<file path="config.mk">
export PLATFORM = ihp-sg13g2
export DESIGN_NAME = vga_sync_gen
export DESIGN_NICKNAME = d
export VERILOG_FILES = /design/src/rtl/vga_sync_gen.sv
export SDC_FILE = /design/constraint.sdc
export NUM_CORES = 1
export LEC_CHECK = 0
export BUFFER_PORTS_ARGS = -buffer_cell sg13g2_buf_4
export CAP_MARGIN = 20
export CORE_UTILIZATION = 45
export DETAILED_ROUTE_END_ITERATION = 7
export GPL_ROUTABILITY_DRIVEN = 0
export PLACE_DENSITY = 0.67
export SETUP_SLACK_MARGIN = 0.3
export SYNTH_ARGS = -nofsm -noshare
export SYNTH_HDL_FRONTEND = slang
export SYNTH_SLANG_ARGS = --single-unit
</file>
<file path="constraint.sdc">
create_clock -name clk -period 1.45 [get_ports clk]
set_input_delay 0.0725 -clock clk [delete_from_list [all_inputs] [get_ports clk]]
set_output_delay 0.0725 -clock clk [all_outputs]
set_load 0.02 [all_outputs]
</file>
<file path="src/rtl/vga_sync_gen.sv">
// rtl/vga_sync_gen.sv - VGA raster timing: pixel-enable divider, h/v counters, sync decodes
module vga_sync_gen #(
  parameter int CLK_DIV   = 4,
  parameter int H_DISPLAY = 640,
  parameter int H_FRONT   = 16,
  parameter int H_SYNC    = 96,
  parameter int H_BACK    = 48,
  parameter int V_DISPLAY = 480,
  parameter int V_FRONT   = 10,
  parameter int V_SYNC    = 2,
  parameter int V_BACK    = 33
) (
  input  logic       clk,
  input  logic       reset_n,
  output logic       hsync,
  output logic       vsync,
  output logic       video_on,
  output logic       p_tick,
  output logic [9:0] pixel_x,
  output logic [9:0] pixel_y,
  output logic       frame_start
);

  localparam int H_TOTAL = H_DISPLAY + H_FRONT + H_SYNC + H_BACK;
  localparam int V_TOTAL = V_DISPLAY + V_FRONT + V_SYNC + V_BACK;
  localparam int DIV_W   = (CLK_DIV > 1) ? $clog2(CLK_DIV) : 1;

  localparam logic [DIV_W-1:0] DIV_MAX = DIV_W'(CLK_DIV - 1);
  localparam logic [9:0] H_MAX    = 10'(H_TOTAL - 1);
  localparam logic [9:0] V_MAX    = 10'(V_TOTAL - 1);
  localparam logic [9:0] H_VIS    = 10'(H_DISPLAY);
  localparam logic [9:0] V_VIS    = 10'(V_DISPLAY);
  localparam logic [9:0] HS_START = 10'(H_DISPLAY + H_FRONT);
  localparam logic [9:0] HS_END   = 10'(H_DISPLAY + H_FRONT + H_SYNC - 1);
  localparam logic [9:0] VS_START = 10'(V_DISPLAY + V_FRONT);
  localparam logic [9:0] VS_END   = 10'(V_DISPLAY + V_FRONT + V_SYNC - 1);

  logic [DIV_W-1:0] div_cnt;
  logic [9:0]       x_next;
  logic [9:0]       y_next;
  logic             last_pixel;
  logic             hsync_next;
  logic             vsync_next;
  logic             video_on_next;

  assign p_tick     = (div_cnt == DIV_MAX);
  assign last_pixel = (pixel_x == H_MAX) && (pixel_y == V_MAX);

  // Decodes are taken from the next counter values so they land in the same
  // register update as pixel_x/pixel_y and never lag them.
  always_comb begin
    x_next = pixel_x + 10'd1;
    y_next = pixel_y;
    if (pixel_x == H_MAX) begin
      x_next = '0;
      y_next = (pixel_y == V_MAX) ? '0 : pixel_y + 10'd1;
    end
    hsync_next    = !((x_next >= HS_START) && (x_next <= HS_END));
    vsync_next    = !((y_next >= VS_START) && (y_next <= VS_END));
    video_on_next = (x_next < H_VIS) && (y_next < V_VIS);
  end

  always_ff @(posedge clk) begin
    if (!reset_n) begin
      div_cnt     <= '0;
      pixel_x     <= '0;
      pixel_y     <= '0;
      hsync       <= 1'b1;
      vsync       <= 1'b1;
      video_on    <= 1'b1;
      frame_start <= 1'b0;
    end else begin
      div_cnt     <= p_tick ? '0 : div_cnt + 1'b1;
      frame_start <= p_tick && last_pixel;
      if (p_tick) begin
        pixel_x  <= x_next;
        pixel_y  <= y_next;
        hsync    <= hsync_next;
        vsync    <= vsync_next;
        video_on <= video_on_next;
      end
    end
  end

endmodule

</file>
==> results_dict.tcl, run 1 <==
set metrics [dict create \
    hold_buffers 0 \
    path_max_fanout 3 \
    grt_pass1_wl_mm 8.40 \
    path_cells "and4_2 -> and4_2 -> nand4_1 -> xnor2_1 -> buf_1 -> a22oi_1 -> a21o_1" \
    cts_tree "done" \
    powerDensity_nw_per_um2 367 \
    clk_path_buf_depth 2 \
    drt_iter0_drc 62 \
    antenna_cells 0 \
    die-width_um 112 \
    end_kind "register" \
    drv_fanout 0 \
    fin_crit_sh_pct 91.2 \
    finalSetupViolations 0 \
    vias 1360 \
    leakage_nw 155 \
    yosysWarnings 1 \
    grt_max_degree 9 \
    cp_data_required_time_ps 1550 \
    status "complete, no violations" \
    viasPerCell 5.40 \
    fin_area_um2 3570 \
    gr-usage-all-layers_pct 6.04 \
    clock_sinks 26 \
    synthTopCellsByArea "dfrbpq_1, nor2_1, xnor2_1" \
    synth_area_leader_cell "dfrbpq_1" \
    crit_family "simple AND/OR/NAND/NOR gates" \
    dp_hpwl_mm 3.75 \
    ctsHtreeMaxLevel 2 \
    synth_seq_cells 26 \
    drc 0 \
    clock.fmax_mhz 756 \
    core_um2 5810 \
    netlist_instances 167 \
    row_count 20 \
    ios 27 \
    critPathMaxStageDelay_ps 200 \
    dieArea_um2 12600 \
    die_y_um 112 \
    drv_slew 0 \
    drive_gt1_share_pct 27.0 \
    synth.distinct_cells 30 \
    critPathKind "reg -> reg" \
    hp-class "in -> reg" \
    nets 253 \
    rsz0062_at_grt "yes" \
    dr.pass1.iters 4 \
    wire_per_inst_um 20.6 \
    drv_cap 0 \
    synth_area_um2 2680 \
    clk_pin_slew_worst_paths_ps 50 \
    yosys.area.top_type_share_pct 47.5 \
    synthToLayoutAreaGrowth_pct 33.2 \
    grt_overflow 0 \
    start_kind "register" \
    cts_made_buffers 5 \
    initial_core_util_pct 46.2 \
    insertion_delay_ps 200 \
    synth_ff_type "dfrbpq_1" \
    place_area_um2 3210 \
    crit_arrival_ps 1420 \
    taps 0 \
    io_buffer_count 26 \
    path_buf_inv 1 \
    ant_nets 0 \
    finalCriticalPeriod_ps 1320 \
    antenna_found_initial 0 \
    max_slew_margin_pct 92.5 \
    final.setup.tns_ps 0 \
    vdd_ir_drop_max_uv 4560 \
    worstMarginPinSlew_ps 188 \
    finalHoldViolations 0 \
    fin_skew_ps 10.2 \
    drt-total-wl_mm 5.19 \
    cp_slowest_cell "and4_2" \
    cpMostUsedCell "and4_2" \
    root_buffer "buf_4" \
    synth.avg_cell_area_um2 16.1 \
    grt_pass1_vias 1363 \
    ys_seq_area_share_pct 47.5 \
]
cell families after synthesis:
| group | Yosys count | share of synthesized area [%] |
|---|---|---|
| buffers and inverters | 17 | 5.81 |
| other | 1 | 0.270 |
| AO/OA/AOI/OAI | 18 | 6.55 |
| XOR/XNOR | 19 | 10.3 |
| flip-flops | 26 | 47.5 |
| AND/OR/NAND/NOR | 86 | 29.6 |
stage by stage:
step                power, mW  hold slack (ps)  instances  util, %  setup WS (ps)
CTS                      1.32             36.6        243     60.0            143
floorplan                1.01              159        192        -            188
detailed placement       1.02              258        218     55.3           74.6
global placement         1.02              248        218     55.3            154
finish                   1.31             50.7        252     61.6            127
global route             1.36             33.7        252     61.6           71.3
synth_stat cells, drive strengths merged, types with 2 or more instances:
master and number:
nand3 10, and4 3, nand4 9, nor3 5, a21oi 6, a21o 2, buf 8, nor4 6
dfrbpq 26, and3 2, xor2 9, nor2 27, a22oi 3, nor2b 5, and2 4, inv 9
xnor2 10, o21ai 7, nand2 12
cells in the final DEF (no fill, tap or decap), types with 2 or more instances in the layout:
cell / instances
and4_2: 2
a21o_1: 2
tiehi: 26
nor4_1: 4
nand2_1: 8
and3_1: 2
xnor2_1: 10
nand3_1: 10
nand2_2: 4
nor2b_1: 4
and2_1: 3
a21oi_1: 6
nor2_2: 3
nand4_1: 9
buf_4: 33
dfrbpq_1: 15
inv_1: 10
o21ai_1: 7
buf_1: 27
nor4_2: 2
dfrbpq_2: 11
buf_2: 6
nor2_1: 24
nor3_2: 4
a22oi_1: 3
xor2_1: 9
layer usage:
layer | wire [µm] | share of wire (%) | vias to the layer above | GRT usage [%]
Metal1 | - | - | 732 | -
Metal2 | 2870 | 55 | 577 | 15.9
Metal4 | 263 | 5.1 | 0 | 0.231
Metal5 | 0 | 0 | - | 0
Metal3 | 2060 | 40 | 51 | 8.94
final cells by class:
cell class / count / area, µm²
sequential: 26 / 1290
clock buffer: 6 / 79.8
tie: 26 / 189
timing repair buffer: 60 / 650
inverter: 9 / 50.8
multi-input combinational: 123 / 1300
fill: 322 / 2230
clock inverter: 2 / 10.9
what timing repair did:
| item | CTS | global route |
|---|---|---|
| pin swaps | 14 | 20 |
| gates resized for setup | 11 | 10 |
| setup buffers | 17 | 9 |
| endpoints found under the setup margin | 14 | 23 |
| hold endpoints to repair | 0 | 0 |
where the power goes:
group          switching (mW)  total [mW]  internal, mW
combinational          0.0295      0.0441        0.0146
sequential            0.00359       0.969         0.966
clock                   0.159       0.299         0.140
flip-flops by register name (all words and copies together) (netlist names):
signal       flops
pixel_x         10
pixel_y         10
div_cnt          2
frame_start      1
hsync            1
video_on         1
vsync            1
path summary, 6_finish.rpt:
path	startpoint	to	slack, ps	cells past startpoint
max	pixel_x[3]	video_on	130	7
max reg2reg	pixel_x[3]	video_on	130	7
min reg2reg	div_cnt[0]	div_cnt[0]	300	1
min	reset_n	pixel_y[0]	50	2
worst reg2reg max path, stage by stage (launching register included):
cell,delay [ps]
dfrbpq_2,190
and4_2,190
and4_2,200
nand4_1,150
xnor2_1,190
buf_1,120
a22oi_1,60
a21o_1,120
No activity file was read; power rests on OpenSTA's default activity.
==> run 2: changes to the inputs <==
Settings changed: ABC_AREA set to 1.
==> results_dict.tcl, run 2 <==
set metrics [dict create \
    status "complete, no violations" \
    drive_gt1_share_pct 26.3 \
    clock_power_share_pct 22.5 \
    clock_sinks 26 \
    end_kind "register" \
    wire_per_inst_um 19.4 \
    seq_power_share_pct 73.8 \
    gr-usage-all-layers_pct 6.27 \
    finalSetupViolations 0 \
    insertion_delay_ps 200 \
    place_area_um2 3220 \
    synth_area_um2 2610 \
    drv_slew 0 \
    ctsHtreeMaxLevel 2 \
    critPathMaxStageDelay_ps 210 \
    viasPerCell 5.28 \
    nFillCells 291 \
    start_kind "register" \
    fin_skew_ps 4.56 \
    setup_ws_ps 142 \
    vdd_ir_drop_max_uv 2630 \
    path_max_fanout 3 \
    synth.avg_cell_area_um2 13.7 \
    path_cells "inv_4 -> nor2_2 -> nand2_2 -> nor2_2 -> nand4_1 -> inv_1 -> nand3_1 -> nand2_1 -> nand3_1 -> nor2b_1 -> nand2_1 -> nand2_1" \
    drv_cap 0 \
    synth.distinct_cells 20 \
    cts_made_buffers 5 \
    synth_area_leader_cell "dfrbpq_1" \
    synthTopCellsByArea "dfrbpq_1, nand2_1, nor2_1" \
    vias 1469 \
    drv_fanout 0 \
    netlist_instances 190 \
    cpMostUsedCell "nand2_1" \
    p_comb_share_pct 3.7 \
    powerDensity_nw_per_um2 369 \
    p_int_mw 1.12 \
    rsz0062_at_grt "yes" \
    finalHoldViolations 0 \
    grt_overflow 0 \
    clock.fmax_mhz 765 \
    max_slew_margin_pct 89.4 \
    crit_family "simple AND/OR/NAND/NOR gates" \
    holdPathStages 3 \
    yosys-top-cells-count "nand2_1, nor2_1, dfrbpq_1" \
    rr_worst_depth 12 \
    die-width_um 111 \
    worstReg2RegStart "pixel_x[8]" \
    root_buffer "buf_4" \
    final_common_cell "buf_4" \
    cp_slowest_cell "dfrbpq_2" \
    die_y_um 111 \
    cts_tree "done" \
    drt_iter0_drc 76 \
    clk_pin_slew_worst_paths_ps 50 \
    yosysWarnings 1 \
    hp-class "in -> reg" \
    yosys.area.top_type_share_pct 48.9 \
    drc 0 \
    synthToLayoutAreaGrowth_pct 36.4 \
    pre_cts_slack_ps 54.3 \
    r2r_slack_ps 140 \
    core_um2 5410 \
    final.setup.tns_ps 0 \
    path_buf_inv 2 \
    clk_path_buf_depth 2 \
    grt_pass1_wl_mm 8.68 \
    row_count 19 \
    power.switching_mw 0.192 \
    initial_core_util_pct 48.1 \
    top_regs "pixel_x x10, pixel_y x10, div_cnt x2" \
    min_to "pixel_y[6]" \
    synth.most_common_cell "nand2_1" \
    finalCriticalPeriod_ps 1310 \
    worstMarginPinSlew_ps 266 \
    hold_path.startpoint "reset_n" \
    ys_seq_area_share_pct 48.9 \
    drt-total-wl_mm 5.40 \
    io_buffer_count 26 \
    fin_area_um2 3550 \
    cp_data_required_time_ps 1540 \
    antenna_found_initial 0 \
    nets 279 \
    dieArea_um2 12300 \
    leakage_nw 133 \
    ios 27 \
    synth_seq_cells 26 \
    taps 0 \
    critPathKind "reg -> reg" \
    fin_crit_sh_pct 90.2 \
    antenna_cells 0 \
    ant_nets 0 \
    reg2reg_to "video_on" \
    grt_pass1_vias 1451 \
    p_sw_share_pct 14.6 \
    crit_arrival_ps 1390 \
    synth_ff_type "dfrbpq_1" \
    dp_hpwl_mm 3.99 \
    grt_max_degree 9 \
    dr.pass1.iters 4 \
    mostFrequentLayoutCells "buf_4, nor2_1, nand2_1, buf_1, tiehi" \
]
run 2: logic make-up after synthesis:
kind of cell	share of synthesized area (%)
and+or+nand+nor	35.7
DFF	48.9
buffers and inverters	5.57
AOI/OAI and AO/OA	8.98
xor gates and xnor gates	0.557
other	0.279
run 2: repair_timing:
| item | 4_1_cts | 5_1_grt |
|---|---|---|
| pin swaps | 10 | 7 |
| gates cloned | 0 | 0 |
| setup endpoints to repair | 14 | 14 |
| hold buffers | 0 | 0 |
| resized for setup | 6 | 13 |
| setup buffers | 21 | 4 |
| hold endpoints to repair | 0 | 0 |
run 2: layout make-up:
type,count,area [µm²],share of cell area (%)
Multi-Input combinational cell,137,1240,34.9
Timing Repair Buffer,55,595,16.7
Sequential cell,26,1290,36.2
Tie cell,26,189,5.31
Clock buffer,6,79.8,2.25
Clock inverter,2,10.9,0.306
Inverter,26,152,4.29
run 2: power groups by stage:
stage               Combinational [mW]  Clock (mW)  Sequential (mW)
CTS                             0.0461       0.308            0.969
global placement                0.0433           0            0.983
finish                          0.0481       0.295            0.970
floorplan                       0.0252           0            0.985
global route                    0.0538       0.339            0.968
detailed placement              0.0435           0            0.983
run 2: stage by stage:
step / hold slack [ps] / total power, mW / instances / utilization (%)
6_report: 30.6 / 1.31 / 278 / 65.7
2_1_floorplan: 158 / 1.01 / 215 / -
4_1_cts: 23.1 / 1.32 / 274 / 64.4
3_5_place_dp: 237 / 1.03 / 245 / 59.4
3_3_place_gp: 239 / 1.03 / 245 / 59.4
5_1_grt: 15.6 / 1.36 / 278 / 65.7
run 2: worst max path at each step:
stage	start	to	slack (ps)	cells past startpoint
after detailed placement	pixel_x[8]	pixel_y[8]	50	12
after global placement	pixel_x[8]	pixel_y[8]	90	12
after floorplan	pixel_x[8]	pixel_y[8]	230	12
after global routing	pixel_x[8]	pixel_y[8]	20	12
final	pixel_x[8]	video_on	140	12
after CTS	pixel_x[8]	pixel_y[8]	150	12
run 2: per-layer routing:
layer	GRT usage [%]	vias up	wire length [µm]
Metal1	-	785	-
Metal2	15.9	647	2860
Metal3	9.70	37	2340
Metal4	0.273	0	207
Metal5	0	-	0
run 2: tightest hold or removal path: cells and delay by family:
family / cells / cell delay [ps]
buffers and inverters: 1 / 70
and+or+nand+nor: 1 / 40
AOI/OAI and AO/OA: 1 / 20
